The PDK used here is ASAP7 with modified .lib files: the timing, capacitance and power values were changed, while the .lef, .gds and wire RC files are unchanged. All results below are for the modified .lib, and differ from what the original PDK gives.

[src/rtl/uart_rx_fifo.sv]
// Byte FIFO between uart_rx and the memory-map decoder (data 0x400, status 0x401).
// Optional flow control (O_rts with hysteresis) when UART_RX_FIFO_FLOW_EN is defined.
module uart_rx_fifo #(
  parameter int DEPTH_LOG2 = 4,
  parameter int AF_THRESH  = 12
) (
  input  logic                  I_clk,
  input  logic                  I_reset,
  input  logic                  I_wr,
  input  logic [7:0]            I_data,
  input  logic                  I_rd,
  input  logic                  I_flush,
  input  logic                  I_clr_ovf,
  output logic [7:0]            O_data,
  output logic                  O_data_valid,
  output logic                  O_empty,
  output logic                  O_full,
  output logic                  O_almost_full,
  output logic [DEPTH_LOG2:0]   O_count,
`ifdef UART_RX_FIFO_FLOW_EN
  output logic                  O_rts,
`endif
  output logic                  O_overflow
);

  localparam int DEPTH = 1 << DEPTH_LOG2;
  localparam int CW    = DEPTH_LOG2 + 1;
  localparam int PW    = DEPTH_LOG2;

  localparam logic [CW-1:0] C_ONE  = CW'(1);
  localparam logic [CW-1:0] C_FULL = CW'(DEPTH);
  localparam logic [CW-1:0] C_AF   = CW'(AF_THRESH);
  localparam logic [PW-1:0] P_ONE  = PW'(1);

  logic [7:0]    mem [DEPTH];
  logic [PW-1:0] wr_ptr;
  logic [PW-1:0] rd_ptr;

  logic          do_wr;
  logic          do_rd;
  logic          drop;
  logic [CW-1:0] count_nx;

  // When full, a same-cycle read frees the slot the write lands in.
  always_comb begin
    do_rd    = I_rd & ~O_empty;
    do_wr    = I_wr & (~O_full | I_rd);
    drop     = I_wr & O_full & ~I_rd;
    count_nx = O_count;
    unique case ({do_wr, do_rd})
      2'b10:   count_nx = O_count + C_ONE;
      2'b01:   count_nx = O_count - C_ONE;
      default: count_nx = O_count;
    endcase
  end

  always_ff @(posedge I_clk) begin
    if (do_wr && !I_flush && !I_reset) begin
      mem[wr_ptr] <= I_data;
    end
  end

  always_ff @(posedge I_clk) begin
    if (I_reset) begin
      wr_ptr        <= '0;
      rd_ptr        <= '0;
      O_count       <= '0;
      O_empty       <= 1'b1;
      O_full        <= 1'b0;
      O_almost_full <= 1'b0;
      O_overflow    <= 1'b0;
      O_data        <= 8'h00;
      O_data_valid  <= 1'b0;
    end else if (I_flush) begin
      wr_ptr        <= '0;
      rd_ptr        <= '0;
      O_count       <= '0;
      O_empty       <= 1'b1;
      O_full        <= 1'b0;
      O_almost_full <= 1'b0;
      O_data_valid  <= 1'b0;
      if (I_clr_ovf) begin
        O_overflow <= 1'b0;
      end
    end else begin
      if (do_wr) begin
        wr_ptr <= wr_ptr + P_ONE;
      end
      if (do_rd) begin
        rd_ptr <= rd_ptr + P_ONE;
      end
      if (I_rd) begin
        O_data <= do_rd ? mem[rd_ptr] : 8'h00;
      end
      O_data_valid  <= I_rd;
      O_count       <= count_nx;
      O_empty       <= (count_nx == '0);
      O_full        <= (count_nx == C_FULL);
      O_almost_full <= (count_nx >= C_AF);
      // A dropping write in the same cycle beats the clear.
      if (drop) begin
        O_overflow <= 1'b1;
      end else if (I_clr_ovf) begin
        O_overflow <= 1'b0;
      end
    end
  end

`ifdef UART_RX_FIFO_FLOW_EN
  localparam logic [CW-1:0] C_LOW = CW'(AF_THRESH / 2);

  logic [CW-1:0] level_nx;

  always_comb begin
    level_nx = I_flush ? '0 : count_nx;
  end

  always_ff @(posedge I_clk) begin
    if (I_reset) begin
      O_rts <= 1'b0;
    end else if (level_nx >= C_AF) begin
      O_rts <= 1'b1;
    end else if (level_nx <= C_LOW) begin
      O_rts <= 1'b0;
    end
  end
`endif

endmodule

[config.mk]
export PLATFORM = asap7
export DESIGN_NAME = uart_rx_fifo
export DESIGN_NICKNAME = d
export VERILOG_FILES = /design/src/rtl/uart_rx_fifo.sv
export SDC_FILE = /design/constraint.sdc
export NUM_CORES = 1
export LEC_CHECK = 0
export ABC_AREA = 1
export BC_NLDM_LIB_FILES = /design/modified/asap7sc7p5t_AO_RVT_FF_nldm_211120.lib /design/modified/asap7sc7p5t_INVBUF_RVT_FF_nldm_220122.lib /design/modified/asap7sc7p5t_OA_RVT_FF_nldm_211120.lib /design/modified/asap7sc7p5t_SIMPLE_RVT_FF_nldm_211120.lib /design/modified/asap7sc7p5t_SEQ_RVT_FF_nldm_220123.lib
export BUFFER_PORTS_ARGS = -buffer_cell BUFx4_ASAP7_75t_R
export CAP_MARGIN = 40
export CORE_ASPECT_RATIO = 1.2
export CORE_MARGIN = 1
export CORE_UTILIZATION = 31
export CORNER = BC
export CTS_CLUSTER_DIAMETER = 8
export CTS_CLUSTER_SIZE = 10
export DETAILED_ROUTE_END_ITERATION = 16
export PLACE_DENSITY = 0.46
export RECOVER_POWER = 100
export SLEW_MARGIN = 20
export SYNTH_ARGS = -nofsm -noshare
export SYNTH_HDL_FRONTEND = slang
export SYNTH_SLANG_ARGS = --single-unit
[constraint.sdc]
# times in ps, capacitances in fF
create_clock -name I_clk -period 300 [get_ports I_clk]
set_clock_uncertainty 15 [all_clocks]
set_input_delay 15 -clock I_clk [delete_from_list [all_inputs] [get_ports I_clk]]
set_output_delay 15 -clock I_clk [all_outputs]
set_load 10 [all_outputs]
[asap7_excerpts/config.mk]
# Excerpt of asap7/config.mk
# The design's config.mk overrides what is set with ?=.
export DONT_USE_CELLS          = *x1p*_ASAP7* *xp*_ASAP7*
export DONT_USE_CELLS          += SDF* ICG*
export MIN_ROUTING_LAYER       ?= M2
export MIN_CLK_ROUTING_LAYER   ?= M4
export MAX_ROUTING_LAYER       ?= M7
[asap7_excerpts/tech.lef]
# Excerpt of asap7/lef/asap7_tech_1x_201209.lef
LAYER M2
  TYPE ROUTING ;
  DIRECTION HORIZONTAL ;
  WIDTH 0.018 ;
  PITCH 0.045 0.036 ;
END M2
LAYER M3
  TYPE ROUTING ;
  DIRECTION VERTICAL ;
  PITCH 0.036 ;
  WIDTH 0.018 ;
END M3
LAYER M4
  TYPE ROUTING ;
  DIRECTION HORIZONTAL ;
  PITCH 0.048 ;
  WIDTH 0.024 ;
END M4
LAYER M5
  TYPE ROUTING ;
  DIRECTION VERTICAL ;
  PITCH 0.048 ;
  WIDTH 0.024 ;
END M5
LAYER M6
  TYPE ROUTING ;
  DIRECTION HORIZONTAL ;
  PITCH 0.064 ;
  WIDTH 0.032 ;
END M6
LAYER M7
  TYPE ROUTING ;
  DIRECTION VERTICAL ;
  PITCH 0.064 ;
  WIDTH 0.032 ;
  TYPE ROUTING ;
  DIRECTION VERTICAL ;
END M7
# Excerpt of asap7/lef/asap7sc7p5t_28_R_1x_220121a.lef
SITE asap7sc7p5t
  CLASS CORE ;
  SIZE 0.054 BY 0.270 ;
END asap7sc7p5t
[asap7_excerpts/setRC.tcl]
# Excerpt of asap7/setRC.tcl
# kohm/um and fF/um, for estimates until the routed wires are extracted.
set_layer_rc -layer M2 -resistance 4.62311E-02 -capacitance 1.84542E-01
set_layer_rc -layer M3 -resistance 3.63251E-02 -capacitance 1.53955E-01
set_layer_rc -layer M4 -resistance 2.03083E-02 -capacitance 1.89434E-01
set_layer_rc -layer M5 -resistance 1.93005E-02 -capacitance 1.71593E-01
set_layer_rc -layer M6 -resistance 1.18619E-02 -capacitance 1.76146E-01
set_layer_rc -layer M7 -resistance 1.25311E-02 -capacitance 1.47030E-01
set_wire_rc -signal -resistance 3.23151E-02 -capacitance 1.73323E-01
set_wire_rc -clock -resistance 5.13971E-02 -capacitance 1.44549E-01
[asap7_excerpts/modified/cells.lib]
/* modified .lib (not the original values) */
/* Excerpt of the modified library that the flow read. Cells: for some kinds of gate, the type with
   the most total area after synthesis of run 1. Some cells of the worst setup path after synthesis
   of run 1 are included. Some of that path's arcs have their delay table, with only the index
   points near the path's slews and loads. Where several tables fit an arc's edges, the slowest sets
   its delay; tables that set no delay on this path are left out. Further tables are examples, with
   their first few index points only. All files have the units and conditions of the first. Other
   cells, attributes and tables are omitted. */
/* /design/modified/asap7sc7p5t_AO_RVT_FF_nldm_211120.lib (modified) */
library (asap7sc7p5t_AO_RVT_FF_nldm_211120) {
  delay_model : table_lookup;
  capacitive_load_unit (1,ff);
  leakage_power_unit : "1pW";
  time_unit : "1ps";
  voltage_unit : "1V";
  input_threshold_pct_fall : 50;
  input_threshold_pct_rise : 50;
  nom_voltage : 0.77;
  output_threshold_pct_fall : 50;
  output_threshold_pct_rise : 50;
  slew_lower_threshold_pct_fall : 10;
  slew_lower_threshold_pct_rise : 10;
  slew_upper_threshold_pct_fall : 90;
  slew_upper_threshold_pct_rise : 90;
  lu_table_template (delay_template_7x7_x1) {
    variable_1 : input_net_transition;
    variable_2 : total_output_net_capacitance;
  }
  cell (AO21x1_ASAP7_75t_R) {
    area : 0.08748;
    leakage_power () {
      value : 34.4463;
    }
    pin (Y) {
      direction : output;
      function : "(A1 * A2) + (B)";
      timing () {
        related_pin : "A1";
        timing_sense : positive_unate;
        timing_type : combinational;
        cell_rise (delay_template_7x7_x1) {
          index_1 ("5, 10");
          index_2 ("0.72, 1.44");
          values ( \
            "14.5205, 17.1992", \
            "15.5544, 18.2375" \
          );
        }
      }
    }
    pin (A1) {
      direction : input;
      capacitance : 0.669609;
      rise_capacitance : 0.669609;
      fall_capacitance : 0.660525;
    }
    pin (A2) {
      direction : input;
      capacitance : 0.684907;
      rise_capacitance : 0.684907;
      fall_capacitance : 0.684721;
    }
    pin (B) {
      direction : input;
      capacitance : 0.68522;
      rise_capacitance : 0.676963;
      fall_capacitance : 0.68522;
    }
  }
}
/* /design/modified/asap7sc7p5t_INVBUF_RVT_FF_nldm_220122.lib (modified) */
library (asap7sc7p5t_INVBUF_RVT_FF_nldm_211120) {
  lu_table_template (delay_template_7x7_x1) {
    variable_1 : input_net_transition;
    variable_2 : total_output_net_capacitance;
  }
  cell (BUFx2_ASAP7_75t_R) {
    area : 0.0729;
    leakage_power () {
      value : 56.5361;
    }
    pin (Y) {
      direction : output;
      function : "A";
      timing () {
        related_pin : "A";
        timing_sense : positive_unate;
        timing_type : combinational;
        cell_rise (delay_template_7x7_x1) {
          index_1 ("5, 10, 20");
          index_2 ("1.44, 2.88");
          values ( \
            "14.1163, 16.6604", \
            "15.8125, 18.3501", \
            "18.8185, 21.3402" \
          );
        }
      }
    }
    pin (A) {
      direction : input;
      capacitance : 0.761695;
      rise_capacitance : 0.761695;
      fall_capacitance : 0.761252;
    }
  }
  cell (INVx1_ASAP7_75t_R) {
    area : 0.04374;
    leakage_power () {
      value : 13.0465;
    }
    pin (Y) {
      direction : output;
      function : "!A";
      timing () {
        related_pin : "A";
        timing_sense : negative_unate;
        timing_type : combinational;
        cell_fall (delay_template_7x7_x1) {
          index_1 ("40, 80");
          index_2 ("1.44, 2.88");
          values ( \
            "18.2234, 26.172", \
            "23.135, 33.6294" \
          );
        }
      }
    }
    pin (A) {
      direction : input;
      capacitance : 0.834134;
      rise_capacitance : 0.834087;
      fall_capacitance : 0.834134;
    }
  }
}
/* /design/modified/asap7sc7p5t_OA_RVT_FF_nldm_211120.lib (modified) */
library (asap7sc7p5t_OA_RVT_FF_nldm_211120) {
  lu_table_template (delay_template_7x7_x1) {
    variable_1 : input_net_transition;
    variable_2 : total_output_net_capacitance;
  }
  power_lut_template (power_template_7x7_x1) {
    variable_1 : input_transition_time;
    variable_2 : total_output_net_capacitance;
  }
  cell (OA21x2_ASAP7_75t_R) {
    area : 0.10206;
    leakage_power () {
      value : 89.9787;
    }
    pin (Y) {
      direction : output;
      function : "(A1 * B) + (A2 * B)";
      internal_power () {
        related_pin : "B";
        when : "(!A1 * A2)";
        rise_power (power_template_7x7_x1) {
          index_1 ("5, 10");
          index_2 ("1.44, 2.88");
          values ( \
            "0.17688, 0.185066", \
            "0.172074, 0.179716" \
          );
        }
      }
    }
    pin (A1) {
      direction : input;
      capacitance : 0.587439;
      rise_capacitance : 0.579614;
      fall_capacitance : 0.587439;
    }
    pin (A2) {
      direction : input;
      capacitance : 0.616065;
      rise_capacitance : 0.616065;
      fall_capacitance : 0.616;
    }
    pin (B) {
      direction : input;
      capacitance : 0.604505;
      rise_capacitance : 0.604505;
      fall_capacitance : 0.597789;
    }
  }
  cell (OAI21x1_ASAP7_75t_R) {
    area : 0.11664;
    pin (Y) {
      direction : output;
      function : "(!A1 * !A2) + (!B)";
      timing () {
        related_pin : "A2";
        timing_sense : negative_unate;
        timing_type : combinational;
        cell_fall (delay_template_7x7_x1) {
          index_1 ("5, 10, 20");
          index_2 ("0.72, 1.44, 2.88");
          values ( \
            "5.21959, 6.4815, 8.95534", \
            "5.98391, 7.32945, 9.81639", \
            "7.11073, 8.63107, 11.3612" \
          );
        }
      }
    }
    pin (A1) {
      direction : input;
      capacitance : 1.17725;
      rise_capacitance : 1.17725;
      fall_capacitance : 1.16367;
    }
    pin (A2) {
      direction : input;
      capacitance : 1.02497;
      rise_capacitance : 1.02373;
      fall_capacitance : 1.02497;
    }
    pin (B) {
      direction : input;
      capacitance : 1.30995;
      rise_capacitance : 1.30936;
      fall_capacitance : 1.30995;
    }
  }
}
/* /design/modified/asap7sc7p5t_SIMPLE_RVT_FF_nldm_211120.lib (modified) */
library (asap7sc7p5t_SIMPLE_RVT_FF_nldm_250407) {
  lu_table_template (delay_template_7x7) {
    variable_1 : input_net_transition;
    variable_2 : total_output_net_capacitance;
  }
  power_lut_template (power_template_7x7) {
    variable_1 : input_transition_time;
    variable_2 : total_output_net_capacitance;
  }
  cell (AND2x2_ASAP7_75t_R) {
    area : 0.08748;
    cell_leakage_power : 60.3171;
    leakage_power () {
      value : 60.3171;
    }
    pin (Y) {
      direction : output;
      function : "(A * B)";
      timing () {
        related_pin : "A";
        timing_sense : positive_unate;
        timing_type : combinational;
        cell_rise (delay_template_7x7) {
          index_1 ("5, 10");
          index_2 ("1.44, 2.88, 5.76");
          values ( \
            "20.5237, 24.038, 30.1001", \
            "21.8936, 25.4045, 31.4587" \
          );
        }
      }
    }
    pin (A) {
      direction : input;
      capacitance : 0.588148;
      rise_capacitance : 0.588148;
      fall_capacitance : 0.576405;
    }
    pin (B) {
      direction : input;
      capacitance : 0.600091;
      rise_capacitance : 0.599185;
      fall_capacitance : 0.600091;
    }
  }
  cell (FAx1_ASAP7_75t_R) {
    area : 0.20412;
    cell_leakage_power : 66.8978;
    leakage_power () {
      value : 66.8978;
    }
    pin (CON) {
      direction : output;
      function : "(!A * !B) + (!A * !CI) + (!B * !CI)";
      timing () {
        related_pin : "CI";
        timing_sense : negative_unate;
        timing_type : combinational;
        when : "(!A * B)";
        cell_rise (delay_template_7x7) {
          index_1 ("40, 80");
          index_2 ("0.72, 1.44");
          values ( \
            "20.5035, 24.7132", \
            "26.5657, 32.0865" \
          );
        }
      }
    }
    pin (SN) {
      direction : output;
      function : "(A * B * !CI) + (A * !B * CI) + (!A * B * CI) + (!A * !B * !CI)";
    }
    pin (A) {
      direction : input;
      capacitance : 2.4315;
      rise_capacitance : 2.4315;
      fall_capacitance : 2.42927;
    }
    pin (B) {
      direction : input;
      capacitance : 2.66796;
      rise_capacitance : 2.66406;
      fall_capacitance : 2.66796;
    }
    pin (CI) {
      direction : input;
      capacitance : 1.96504;
      rise_capacitance : 1.96236;
      fall_capacitance : 1.96504;
    }
  }
  cell (NAND2x1_ASAP7_75t_R) {
    area : 0.08748;
    cell_leakage_power : 35.7812;
    leakage_power () {
      value : 35.7812;
    }
    pin (Y) {
      direction : output;
      function : "(!A) + (!B)";
      timing () {
        related_pin : "B";
        timing_sense : negative_unate;
        timing_type : combinational;
        cell_rise (delay_template_7x7) {
          index_1 ("10, 20");
          index_2 ("2.88, 5.76");
          values ( \
            "12.9179, 20.1154", \
            "16.0563, 23.2671" \
          );
        }
      }
      internal_power () {
        related_pin : "B";
        rise_power (power_template_7x7) {
          index_1 ("5, 10, 20");
          index_2 ("0.72, 1.44, 2.88");
          values ( \
            "0.147625, 0.161402, 0.174008", \
            "0.134643, 0.146596, 0.160499", \
            "0.130053, 0.137204, 0.146797" \
          );
        }
      }
    }
    pin (A) {
      direction : input;
      capacitance : 1.04661;
      rise_capacitance : 1.04661;
      fall_capacitance : 1.01395;
    }
    pin (B) {
      direction : input;
      capacitance : 1.04813;
      rise_capacitance : 1.04657;
      fall_capacitance : 1.04813;
    }
  }
  cell (NOR2x1_ASAP7_75t_R) {
    area : 0.08748;
    cell_leakage_power : 32.5698;
    leakage_power () {
      value : 32.5698;
    }
    pin (Y) {
      direction : output;
      function : "(!A * !B)";
      timing () {
        related_pin : "B";
        timing_sense : negative_unate;
        timing_type : combinational;
        cell_fall (delay_template_7x7) {
          index_1 ("20, 40");
          index_2 ("0.72, 1.44, 2.88, 5.76, 11.52");
          values ( \
            "12.3344, 15.9971, 21.8544, 31.5158, 50.3464", \
            "15.5627, 20.3237, 28.0104, 39.9757, 59.3324" \
          );
        }
      }
    }
    pin (A) {
      direction : input;
      capacitance : 1.22017;
      rise_capacitance : 1.17908;
      fall_capacitance : 1.22017;
    }
    pin (B) {
      direction : input;
      capacitance : 1.23669;
      rise_capacitance : 1.23669;
      fall_capacitance : 1.2345;
    }
  }
  cell (OR4x1_ASAP7_75t_R) {
    area : 0.10206;
    cell_leakage_power : 27.9989;
    leakage_power () {
      value : 27.9989;
    }
    pin (Y) {
      direction : output;
      function : "(A) + (B) + (C) + (D)";
      timing () {
        related_pin : "A";
        timing_sense : positive_unate;
        timing_type : combinational;
        cell_rise (delay_template_7x7) {
          index_1 ("5, 10, 20");
          index_2 ("0.72, 1.44, 2.88");
          values ( \
            "11.7808, 14.2133, 18.7751", \
            "13.4641, 15.8995, 20.4746", \
            "15.7845, 18.2684, 22.8825" \
          );
        }
      }
    }
    pin (A) {
      direction : input;
      capacitance : 0.906563;
      rise_capacitance : 0.906563;
      fall_capacitance : 0.904424;
    }
    pin (B) {
      direction : input;
      capacitance : 0.84683;
      rise_capacitance : 0.830959;
      fall_capacitance : 0.84683;
    }
    pin (C) {
      direction : input;
      capacitance : 0.845021;
      rise_capacitance : 0.827539;
      fall_capacitance : 0.845021;
    }
    pin (D) {
      direction : input;
      capacitance : 0.870011;
      rise_capacitance : 0.851005;
      fall_capacitance : 0.870011;
    }
  }
  cell (XOR2x2_ASAP7_75t_R) {
    area : 0.16038;
    cell_leakage_power : 64.6652;
    leakage_power () {
      value : 64.6652;
    }
    pin (Y) {
      direction : output;
      function : "(A * !B) + (!A * B)";
      timing () {
        related_pin : "A";
        timing_sense : non_unate;
        timing_type : combinational;
        cell_rise (delay_template_7x7) {
          index_1 ("10, 20");
          index_2 ("1.44, 2.88");
          values ( \
            "23.2145, 25.6613", \
            "25.6259, 28.0747" \
          );
        }
      }
    }
    pin (A) {
      direction : input;
      capacitance : 1.09541;
      rise_capacitance : 1.01059;
      fall_capacitance : 1.09541;
    }
    pin (B) {
      direction : input;
      capacitance : 1.18991;
      rise_capacitance : 1.18991;
      fall_capacitance : 1.18272;
    }
  }
}
/* /design/modified/asap7sc7p5t_SEQ_RVT_FF_nldm_220123.lib (modified) */
library (asap7sc7p5t_SEQ_RVT_FF_nldm_220123) {
  lu_table_template (delay_template_7x7) {
    variable_1 : input_net_transition;
    variable_2 : total_output_net_capacitance;
  }
  power_lut_template (passive_power_template_7x1) {
    variable_1 : input_transition_time;
  }
  cell (DFFHQNx1_ASAP7_75t_R) {
    area : 0.2916;
    leakage_power () {
      value : 113.024;
    }
    pin (QN) {
      direction : output;
      function : "IQN";
      timing () {
        related_pin : "CLK";
        timing_sense : non_unate;
        timing_type : rising_edge;
        cell_fall (delay_template_7x7) {
          index_1 ("5, 10");
          index_2 ("0.72, 1.44, 2.88, 5.76");
          values ( \
            "31.2544, 34.7153, 40.3185, 48.9127", \
            "32.7336, 36.1976, 41.8021, 50.3954" \
          );
        }
      }
    }
    pin (CLK) {
      direction : input;
      capacitance : 0.584651;
      rise_capacitance : 0.579543;
      fall_capacitance : 0.584651;
      internal_power () {
        when : "(!D * !QN)";
        fall_power (passive_power_template_7x1) {
          index_1 ("5, 10");
          values ( \
            "0.452562, 0.448909" \
          );
        }
      }
    }
    pin (D) {
      direction : input;
      capacitance : 0.695912;
      rise_capacitance : 0.695912;
      fall_capacitance : 0.693567;
    }
    ff (IQN,IQNN) {
      clocked_on : "CLK";
      next_state : "!D";
    }
  }
}
# results with the modified .lib
* The excerpt's cells in the synthesized netlist of run 1
** Cells by type
- DFFHQNx1 :: number 158, area of all instances 46.073 um^2
- NAND2x1 :: number 138, area of all instances 12.072 um^2
- OA21x2 :: number 108, area of all instances 11.022 um^2
- AO21x1 :: number 85, area of all instances 7.436 um^2
- NOR2x1 :: number 70, area of all instances 6.124 um^2
- OAI21x1 :: number 39, area of all instances 4.549 um^2
- INVx1 :: number 99, area of all instances 4.330 um^2
- BUFx2 :: number 39, area of all instances 2.843 um^2
- AND2x2 :: number 16, area of all instances 1.400 um^2
- XOR2x2 :: number 7, area of all instances 1.123 um^2
- FAx1 :: number 1, area of all instances 0.204 um^2
- OR4x1 :: number 2, area of all instances 0.204 um^2
- types not in the excerpt (19) :: number 108, area of all instances 14.011 um^2
- all cells :: number 870, area of all instances 111.391 um^2

* Cell delays on the worst setup path before layout of run 1
Ideal clock, no wire load.
** Launch
- Kind :: reg2reg
- Launch clock arrival :: 0.0 ps
** Arcs
- DFFHQNx1 :: timing arc CLK to QN, edge in and out rise to fall, input slew 0.0 ps, fanout 2, output load 2.81 fF, arc delay 38.6 ps
- NAND2x2 :: timing arc A to Y, edge in and out fall to rise, input slew 23.7 ps, fanout 8, output load 8.71 fF, arc delay 22.3 ps
- NOR2x1 :: timing arc B to Y, edge in and out rise to fall, input slew 31.1 ps, fanout 5, output load 6.63 fF, arc delay 39.1 ps
- FAx1 :: timing arc CI to CON, edge in and out fall to rise, input slew 53.2 ps, fanout 1, output load 0.83 fF, arc delay 23.2 ps
- INVx1 :: timing arc A to Y, edge in and out rise to fall, input slew 40.3 ps, fanout 2, output load 2.48 fF, arc delay 24.0 ps
- NAND3x1 :: timing arc B to Y, edge in and out fall to rise, input slew 29.7 ps, fanout 1, output load 1.02 fF, arc delay 16.0 ps
- OAI21x1 :: timing arc A2 to Y, edge in and out rise to fall, input slew 16.6 ps, fanout 1, output load 1.10 fF, arc delay 7.5 ps
- XOR2x2 :: timing arc A to Y, edge in and out fall to rise, input slew 11.8 ps, fanout 1, output load 1.02 fF, arc delay 22.9 ps
- OAI21x1 :: timing arc A2 to Y, edge in and out rise to fall, input slew 7.3 ps, fanout 2, output load 2.21 fF, arc delay 8.2 ps
- NAND2x1 :: timing arc B to Y, edge in and out fall to rise, input slew 15.6 ps, fanout 3, output load 3.12 fF, arc delay 15.3 ps
- NOR2x1 :: timing arc B to Y, edge in and out rise to fall, input slew 26.2 ps, fanout 1, output load 0.69 fF, arc delay 13.2 ps
** At the end point
- Arrival :: 230.3 ps
- Required time :: 273.4 ps
- Slack :: 43.1 ps

# results with the modified .lib
==> flow_metrics.env, run 1 <==
export IMPL_reg2reg_depth=8
export IMPL_syn_nets=885
export IMPL_first_global_vias=6726
export IMPL_via_count=7292
export IMPL_setup_ws_ps=16.0
export IMPL_fin_crit_sh_pct=94.7
export IMPL_slew_headroom_pct=48.6
export IMPL_antenna_cells=0
export IMPL_grt_overflow_total=0
export IMPL_cp_arrival_ps=333
export IMPL_h_tree_depth=4
export IMPL_io_buffers=31
export IMPL_die_h_um=22.8
export IMPL_async_reset_ff_share_pct=0
export IMPL_root_buffer="BUFx4"
export IMPL_gp_congestion=0.535
export IMPL_clkTransAtPathRegs_ps=15
export IMPL_vias_per_cell=6.52
export IMPL_instances_no_fill=1118
export IMPL_fin_crit_ps=284
export IMPL_crit_type="primary input to register"
export IMPL_io_pins=32
export IMPL_die_w_um=19.3
export IMPL_hold_path_class="primary input to register"
export IMPL_drcViolationCount=0
export IMPL_peakVddDrop_uv=3810
export IMPL_die_area_um2=439
export IMPL_endpoint="mem[2][2]"
export IMPL_yosysUniqueCellTypes=31
export IMPL_grt_pass1_wl_um=3760
export IMPL_place_area_um2=116
export IMPL_dp_cells=1018
export IMPL_row_count=76
export IMPL_syn_inst=870
export IMPL_route_detailed_wl_per_inst_um=2.20
export IMPL_powerDensity_mw_per_mm2=11000
export IMPL_cap_violations=0
export IMPL_fillers=1731
export IMPL_status="finished clean"
export IMPL_cts_buffers_inserted=17
export IMPL_setup_viol=0
export IMPL_cts_buffer_depth=2
export IMPL_dpl_hpwl_um=1610
export IMPL_timing_final_max_slew_violations=0
export IMPL_syn_area_per_cell_um2=0.128
export IMPL_ctsHoldBuffers=68
export IMPL_tns_ps=0
export IMPL_drt_iter0_markers=104
export IMPL_start_kind="primary input"
export IMPL_post_place_ws_ps=31.1
export IMPL_area_delta_synth_final_pct=12.4
export IMPL_clk_latency_ps=79
export IMPL_rr_endpoint="O_data[6]"
export IMPL_final_area_um2=125
export IMPL_ys_warnings_count=1
export IMPL_grt_usage_pct=7.17
export IMPL_clock_sinks=158
export IMPL_grt_use_m2_pct=16.8
export IMPL_m3_usage_pct=14.6
export IMPL_p_leak_uw=0.0547
export IMPL_cts_tree="done"
export IMPL_first_pass_iters=2
export IMPL_finalHoldViolCount=0
export IMPL_synth_seq_area_share_pct=41.4
export IMPL_cp_max_fo=16
export IMPL_start_util_pct=31.5
export IMPL_cts_resized=0
export IMPL_endpoint_kind="register"
export IMPL_worstMarginPinSlew_ps=165
export IMPL_wl_um=2460
export IMPL_synth_ff_type="DFFHQNx1"
export IMPL_layout_nets=968
export IMPL_drive_gt1_share_pct=32.8
export IMPL_cp_required_ps=349
export IMPL_syn_cell_area_um2=111
export IMPL_rsz0062_at_grt="false"
export IMPL_grt_max_degree=49
export IMPL_ff2ff_setup_slack_ps=30
export IMPL_synth_seq_cells=158
export IMPL_busiest_layer="M2"
export IMPL_core_area_um2=353
export IMPL_ant_nets=0
export IMPL_clock_fmax_ghz=3.52
export IMPL_grt_m4_usage_pct=1.43
export IMPL_postCtsSetupRepairBufs=0
export IMPL_crit_path_start="I_reset"
==> power by group <==
| part | internal [uW] | switching (uW) | leakage [uW] | total, uW |
|---|---|---|---|---|
| clock | 327 | 367 | 0.00345 | 694 |
| combinational | 58.0 | 95.6 | 0.0338 | 154 |
| sequential | 515 | 16.1 | 0.0175 | 531 |
==> layer usage <==
layer | part of all wire [%] | wire [um]
M2 | 45 | 1110
M3 | 50 | 1220
M4 | 3.3 | 82
M5 | 2.0 | 50
M6 | 0 | 0
M7 | 0 | 0
==> critical path, cell delays in order <==
cell and delay [ps]:
BUFx2 12, BUFx2 14, BUFx2 14, BUFx4 19, BUFx2 15, BUFx2 34, NOR2x2 38, NAND2x2 9
INVx2 13, AND3x1 45, NAND2x1 47, NAND2x1 18, OA21x2 15, BUFx2 14
==> cell usage in the layout, fill, tap and decap left out <==
cell type,netlist,final
AO32x1,1,1
AND3x1,7,8
BUFx3,0,8
AND2x2,16,16
OR3x1,1,1
NAND2x1,138,148
BUFx2,39,94
OR4x1,2,2
OA21x2,108,108
BUFx24,0,2
AO21x1,85,85
AOI211x1,10,10
OAI21x1,39,39
BUFx4,0,14
OAI22x1,8,8
INVx3,2,4
BUFx6f,10,6
BUFx8,0,2
BUFx10,0,16
NAND2x2,13,3
NAND3x1,2,2
OA211x2,24,24
INVx4,1,3
NOR2x1,70,70
INVx1,99,98
DFFHQNx1,158,158
OR2x2,1,1
FAx1,1,1
AOI221x1,1,1
AOI21x1,17,17
NOR2x2,1,1
AND3x4,2,1
INVx2,3,4
XOR2x2,7,7
AO21x2,3,3
==> state kept, by name, summed over array words and instances, names as in the netlist, named ones only <==
signal,cells
O_data_valid,1
O_almost_full,1
O_full,1
mem,128
O_count,5
O_empty,1
O_overflow,1
wr_ptr,4
rd_ptr,4
O_data,8
==> final cells by class <==
type / count / area [um^2] / share of cell area (%)
Sequential cell: 158 / 46.1 / 36.8
Timing Repair Buffer: 114 / 8.88 / 7.09
Inverter: 105 / 4.75 / 3.80
Multi-Input combinational cell: 557 / 55.3 / 44.2
Tap cell: 152 / 4.43 / 3.54
Clock buffer: 28 / 5.47 / 4.37
Clock inverter: 4 / 0.321 / 0.256
==> cells in the mapped netlist (all sizes together) (7+ instances only) <==
cell | instances | area, um^2
NOR2 | 71 | 6.27
AND2 | 16 | 1.40
OA21 | 108 | 11.0
NAND2 | 151 | 14.0
AO21 | 88 | 7.74
XOR2 | 7 | 1.12
OAI22 | 8 | 1.17
OA211 | 24 | 2.80
DFFHQN | 158 | 46.1
AND3 | 9 | 1.02
AOI211 | 10 | 1.75
OAI21 | 39 | 4.55
AOI21 | 17 | 1.98
BUF | 50 | 4.56
INV | 105 | 4.74
==> how the worst min path moves through the flow <==
stage,from,endpoint,slack [ps],cells after the start
floorplan,I_data[2],mem[9][2],4,1
global placement,mem[5][3],mem[5][3],26,2
detailed placement,mem[5][3],mem[5][3],26,2
CTS,I_data[2],mem[0][2],5,6
global route,I_data[2],mem[12][2],4,6
finish,I_data[2],mem[12][2],9,6
==> metrics by stage <==
step / power [uW] / util (%) / hold WS [ps]
4_1_cts: 1390 / 35.8 / 4.83
6_report: 1380 / 35.4 / 8.60
3_3_place_gp: 693 / 32.8 / 25.5
5_1_grt: 1420 / 35.4 / 4.26
2_1_floorplan: 667 / - / 3.73
3_5_place_dp: 692 / 32.8 / 25.5
==> cell families (layout without fill, tap and decap cells) <==
group,after synthesis,after routing,synth area share (%)
and+or+nand+nor,253,253,21.0
buffers and inverters,155,251,8.35
xor gates and xnor gates,7,7,1.01
AOI/OAI and AO/OA,296,296,28.1
DFF,158,158,41.4
adders and majority gates,1,1,0.183
Note: power is estimated with default switching activity, not from simulation.
==> inputs of run 2 (changes only) <==
--- a/config.mk
+++ b/config.mk
@@ -7,3 +7,2 @@
 export LEC_CHECK = 0
-export ABC_AREA = 1
 export BC_NLDM_LIB_FILES = /design/modified/asap7sc7p5t_AO_RVT_FF_nldm_211120.lib /design/modified/asap7sc7p5t_INVBUF_RVT_FF_nldm_220122.lib /design/modified/asap7sc7p5t_OA_RVT_FF_nldm_211120.lib /design/modified/asap7sc7p5t_SIMPLE_RVT_FF_nldm_211120.lib /design/modified/asap7sc7p5t_SEQ_RVT_FF_nldm_220123.lib
--- a/constraint.sdc
+++ b/constraint.sdc
@@ -5,2 +5,2 @@
 set_output_delay 15 -clock I_clk [all_outputs]
-set_load 10 [all_outputs]
+set_load 5 [all_outputs]
# results with the modified .lib
==> run 2 against run 1 <==
  * Register-to-register slack worse by 23 ps
  * Utilization down 0.11 points
  * Critical path type is now register to register
  * Maximum frequency down 3.0%
  * Worst hold slack worse by 4.4 ps
  * Synthesized cell count down 3.9%
  * Largest cell class unchanged
  * Global-route usage down 0.40 points
==> flow_metrics.env, run 2 <==
export IMPL_status="finished clean"
export IMPL_row_count=75
export IMPL_die_w_um=19.0
export IMPL_grt_max_degree=49
export IMPL_yosysUniqueCellTypes=30
export IMPL_fin_crit_sh_pct=97.6
export IMPL_syn_cell_area_um2=107
export IMPL_layout_nets=919
export IMPL_fin_util_pct=35.3
export IMPL_wl_um=2340
export IMPL_setup_viol=0
export IMPL_area_delta_synth_final_pct=13.1
export IMPL_first_pass_iters=4
export IMPL_reg2reg_depth=10
export IMPL_via_count=7161
export IMPL_wl_m3_um=1140
export IMPL_cp_required_ps=353
export IMPL_drive_gt1_share_pct=35.8
export IMPL_synth_most_common_cell="DFFHQNx1"
export IMPL_crit_top_cell="AND2x4"
export IMPL_wirelength_m2_um=1050
export IMPL_drt_iter0_markers=99
export IMPL_cts_buffer_depth=2
export IMPL_syn_nets=851
export IMPL_busiest_layer="M2"
export IMPL_clock_fmax_ghz=3.42
export IMPL_largestRegisters="mem: 128 flops, O_data: 8 flops, O_count: 5 flops"
export IMPL_io_pins=32
export IMPL_dr_wl_m4_um=113
export IMPL_first_global_vias=6328
export IMPL_clkTransAtPathRegs_ps=15
export IMPL_m3_usage_pct=13.5
export IMPL_io_buffers=31
export IMPL_finalHoldViolCount=0
export IMPL_final_common_cell="DFFHQNx1"
export IMPL_cts_tree="done"
export IMPL_crit_type="register to register"
export IMPL_drcViolationCount=0
export IMPL_die_h_um=22.3
export IMPL_route_detailed_wl_per_inst_um=2.19
export IMPL_fin_crit_ps=293
export IMPL_worst_path_max_delay_cell="OR5x1"
export IMPL_grt_m4_usage_pct=1.61
export IMPL_syn_area_per_cell_um2=0.128
export IMPL_slew_headroom_pct=56.3
export IMPL_die_area_um2=423
export IMPL_worstMarginPinSlew_ps=140
export IMPL_timing_final_max_slew_violations=0
export IMPL_fillers=1586
export IMPL_peakVddDrop_uv=4050
export IMPL_p_total_uw=1350
export IMPL_ys_top_cells_by_count="DFFHQNx1, NAND2x1, INVx1, OA21x2, AO21x1"
export IMPL_ys_warnings_count=1
export IMPL_synth_seq_area_share_pct=43.1
export IMPL_cp_arrival_ps=346
export IMPL_h_tree_depth=4
export IMPL_grt_use_m2_pct=16.3
export IMPL_powerDensity_mw_per_mm2=11200
export IMPL_ant_nets=0
export IMPL_grt_pass1_wl_um=3530
export IMPL_antenna_cells=0
export IMPL_clock_sinks=158
export IMPL_endpoint_kind="register"
export IMPL_largest_reg_flops=128
export IMPL_final_cell_mix="DFFHQNx1, NAND2x1, INVx1"
export IMPL_multi_input_area_um2=52.2
export IMPL_regArea_um2=46.1
export IMPL_gp_congestion=0.524
export IMPL_hold_path_class="primary input to register"
export IMPL_cp_max_fo=5
export IMPL_dpl_hpwl_um=1480
export IMPL_synthTopCellsByArea="DFFHQNx1, NAND2x1, OA21x2"
export IMPL_cts_buffers_inserted=17
export IMPL_synth_seq_cells=158
export IMPL_vias_per_cell=6.71
export IMPL_async_reset_ff_share_pct=0
export IMPL_syn_inst=836
export IMPL_p_leak_uw=0.0535
export IMPL_yosys_area_top_type="DFFHQNx1"
export IMPL_core_area_um2=342
export IMPL_start_kind="register"
export IMPL_crit_chain="AND2x4, NAND2x2, INVx2, FAx1, INVx1, OR5x1, AO21x1, AND2x4, INVx3, AND3x1"
export IMPL_setup_ws_ps=7.32
export IMPL_grt_overflow_total=0
export IMPL_cap_violations=0
export IMPL_critPathMaxStageDelay_ps=46
export IMPL_root_buffer="BUFx4"
export IMPL_start_util_pct=31.2
export IMPL_grt_usage_pct=6.77
export IMPL_yosysTopAreaCellShare_pct=43.1
export IMPL_synth_ff_type="DFFHQNx1"
export IMPL_min_path_cells=6
export IMPL_post_place_ws_ps=7.23
export IMPL_clk_latency_ps=79
export IMPL_top_register="mem"
[run 2: final timing paths]
| path | end | slack (ps) | from |
|---|---|---|---|
| hold reg to reg | mem[3][7] | 27 | mem[3][7] |
| setup / recovery | O_full | 7 | O_empty |
| setup reg to reg | O_full | 7 | O_empty |
| hold / removal | O_count[1] | 4 | I_rd |
[run 2: area by class of cell]
cell class              instances  share of cell area [%]
inverters                      87                    3.18
repair buffers                105                    7.37
clock buffers                  26                    4.08
multi-input cells             535                    43.2
clock inverters                 6                   0.422
flip-flops and latches        158                    38.1
well taps                     150                    3.62
[run 2: through the flow]
step | cells | hold WS, ps | TNS [ps] | area [um^2]
after floorplan | 836 | -0.971 | -10.6 | 107
after global placement | 982 | 23.4 | 0 | 112
after detailed placement | 982 | 23.7 | 0 | 112
after CTS | 1065 | 0.759 | 0 | 121
after global routing | 1067 | 1.25 | -0.101 | 121
final | 1067 | 4.19 | 0 | 121
[run 2: what timing repair did]
item	4_1_cts	5_1_grt
hold buffers	51	0
gates resized for setup	0	0
endpoints found under the hold margin	150	0
setup endpoints to repair	0	1
setup buffers	0	2
[run 2: cell families after synthesis]
group                      count (synthesis)  share of synthesized area (%)
DFF                                      158                           43.1
buffers and inverters                    143                           7.88
xor gates and xnor gates                   7                           1.05
AOI/OAI and AO/OA                        240                           23.5
adders and majority gates                  1                          0.191
and+or+nand+nor                          287                           24.2
[run 2: worst max-delay path: cells and delay by family (launching register included)]
family / cells / cell delay [ps]
adder cells (fa/ha/maj): 1 / 25
buffers and inverters: 3 / 43
AO/OA/AOI/OAI: 1 / 23
flip-flops: 1 / 40
AND/OR/NAND/NOR: 5 / 134
[run 2: power breakdown]
group	switching (uW)	internal, uW
logic	80.1	66.1
clock network	369	298
registers	18.1	517
[run 2: routing by layer]
metal,up-vias,share of wire [%]
M7,-,0
M6,0,0
M5,0,1.4
M4,20,4.8
M3,238,49
M2,3974,45
M1,2929,-
==> inputs of run 3 (changes only) <==
PLACE_DENSITY = not set   (was 0.46)
# results with the modified .lib
==> run 3 against run 2 <==
  * First-iteration DRC count up 74%
  * Flip-flop and latch count stayed put
  * Final area grew 0.46%
  * Critical path depth decreased by 1
  * Critical endpoint unchanged
  * Largest power group unchanged
==> flow_metrics.env, run 3 (same netlist as run 2, synthesis figures left out) <==
export IMPL_worstMarginPinSlew_ps=157
export IMPL_ff2ff_setup_slack_ps=11
export IMPL_first_pass_iters=3
export IMPL_start_util_pct=31.2
export IMPL_die_h_um=22.3
export IMPL_layout_nets=916
export IMPL_dpl_hpwl_um=1370
export IMPL_top_layer_used="M5"
export IMPL_fin_crit_sh_pct=96.3
export IMPL_ant_nets=0
export IMPL_grt_pass1_wl_um=3390
export IMPL_powerDensity_mw_per_mm2=11600
export IMPL_crit_chain="INVx1, FAx1, BUFx3, OR3x1, OR3x1, AO21x1, AND2x4, INVx3, AND3x1"
export IMPL_finalHoldViolCount=0
export IMPL_route_detailed_wl_per_inst_um=2.06
export IMPL_p_leak_uw=0.0540
export IMPL_h_tree_depth=4
export IMPL_drt_iter0_markers=172
export IMPL_peakVddDrop_uv=4410
export IMPL_slew_headroom_pct=51.0
export IMPL_area_delta_synth_final_pct=13.6
export IMPL_worst_path_max_delay_cell="DFFHQNx1"
export IMPL_largest_reg_flops=128
export IMPL_io_pins=32
export IMPL_row_count=75
export IMPL_antenna_cells=0
export IMPL_clock_fmax_ghz=3.46
export IMPL_cp_top_family="simple AND/OR/NAND/NOR gates"
export IMPL_final_common_cell="DFFHQNx1"
export IMPL_dr_wl_m4_um=161
export IMPL_tns_ps=0
export IMPL_p_total_uw=1410
export IMPL_postCtsSetupRepairBufs=0
export IMPL_crit_type="register to register"
export IMPL_timing_final_max_slew_violations=0
export IMPL_wirelength_m2_um=941
export IMPL_gp_congestion=0.534
export IMPL_die_area_um2=423
export IMPL_fin_crit_ps=289
export IMPL_die_w_um=19.0
export IMPL_root_buffer="BUFx4"
export IMPL_cts_buffers_inserted=17
export IMPL_top_register="mem"
export IMPL_crit_buf_inv=3
export IMPL_final_cell_mix="DFFHQNx1, NAND2x1, INVx1"
export IMPL_setup_viol=0
export IMPL_clkTransAtPathRegs_ps=18
export IMPL_cp_max_fo=4
export IMPL_clock_sinks=158
export IMPL_endpoint_kind="register"
export IMPL_wl_um=2190
export IMPL_regArea_um2=46.1
export IMPL_start_kind="register"
export IMPL_hold_path_class="primary input to register"
export IMPL_vias_per_cell=6.81
export IMPL_multi_input_area_um2=52.2
export IMPL_status="finished clean"
export IMPL_cts_tree="done"
export IMPL_drcViolationCount=0
export IMPL_cap_violations=0
export IMPL_grt_usage_pct=6.37
export IMPL_core_area_um2=342
export IMPL_first_global_vias=6508
export IMPL_critPathMaxStageDelay_ps=43
export IMPL_drive_gt1_share_pct=35.6
export IMPL_crit_top_cell="OR3x1"
export IMPL_instances_no_fill=1063
export IMPL_dp_cells=981
export IMPL_cp_required_ps=352
export IMPL_via_count=7238
export IMPL_largestRegisters="mem: 128 flops, O_data: 8 flops, O_count: 5 flops"
export IMPL_wl_m3_um=1070
export IMPL_fillers=1629
export IMPL_grt_overflow_total=0
export IMPL_cp_arrival_ps=341
export IMPL_clk_latency_ps=80
export IMPL_grt_max_degree=49
export IMPL_rsz0062_at_grt="false"
export IMPL_cts_buffer_depth=2
export IMPL_io_buffers=31
run 3: path summary, 6_finish.rpt:
check / startpoint / endpoint / cells past startpoint
worst max-delay path: O_count[1] / O_full / 9
worst min-delay path: I_data[7] / mem[9][7] / 5
worst max register to register: O_count[1] / O_full / 9
worst min register to register: mem[7][7] / mem[7][7] / 2
run 3: area by class of cell:
class,instances,share of cell area (%)
flip-flops and latches,158,38.0
multi-input cells,535,43.0
well taps,150,3.60
clock inverters,7,0.480
repair buffers,102,7.16
clock buffers,24,4.62
inverters,87,3.17
run 3: metrics by stage:
stage,setup WS [ps],instance area (um^2),hold slack (ps),util [%]
final,11.1,121,4.33,35.5
after global routing,2.92,121,2.65,35.5
after CTS,11.0,122,1.11,35.6
after detailed placement,8.16,112,23.3,32.7
after global placement,11.9,112,23.3,32.7
after floorplan,-10.1,107,-0.971,-
run 3: where the power goes:
part           total (uW)  switching, uW  internal (uW)
registers             536           18.7            517
logic                 141           77.5           63.7
clock network         731            379            352
total                1410            475            933
run 3: layer usage:
layer / up-vias / global-route usage, %
M1: 2922 / -
M2: 4006 / 15.1
M3: 289 / 12.5
M4: 21 / 2.09
M5: 0 / 1.29
M6: 0 / 0
M7: - / 0
run 3: repair_timing:
action | 4_1_cts | 5_1_grt
hold buffers | 51 | 0
hold endpoints to repair | 149 | 0
gates resized for setup | 0 | 0
run 3: worst register-to-register path: stages (launching register included):
cell and delay (ps):
DFFHQNx1 43, INVx1 33, FAx1 26, BUFx3 24, OR3x1 26, OR3x1 30
AO21x1 24, AND2x4 24, INVx3 10, AND3x1 25
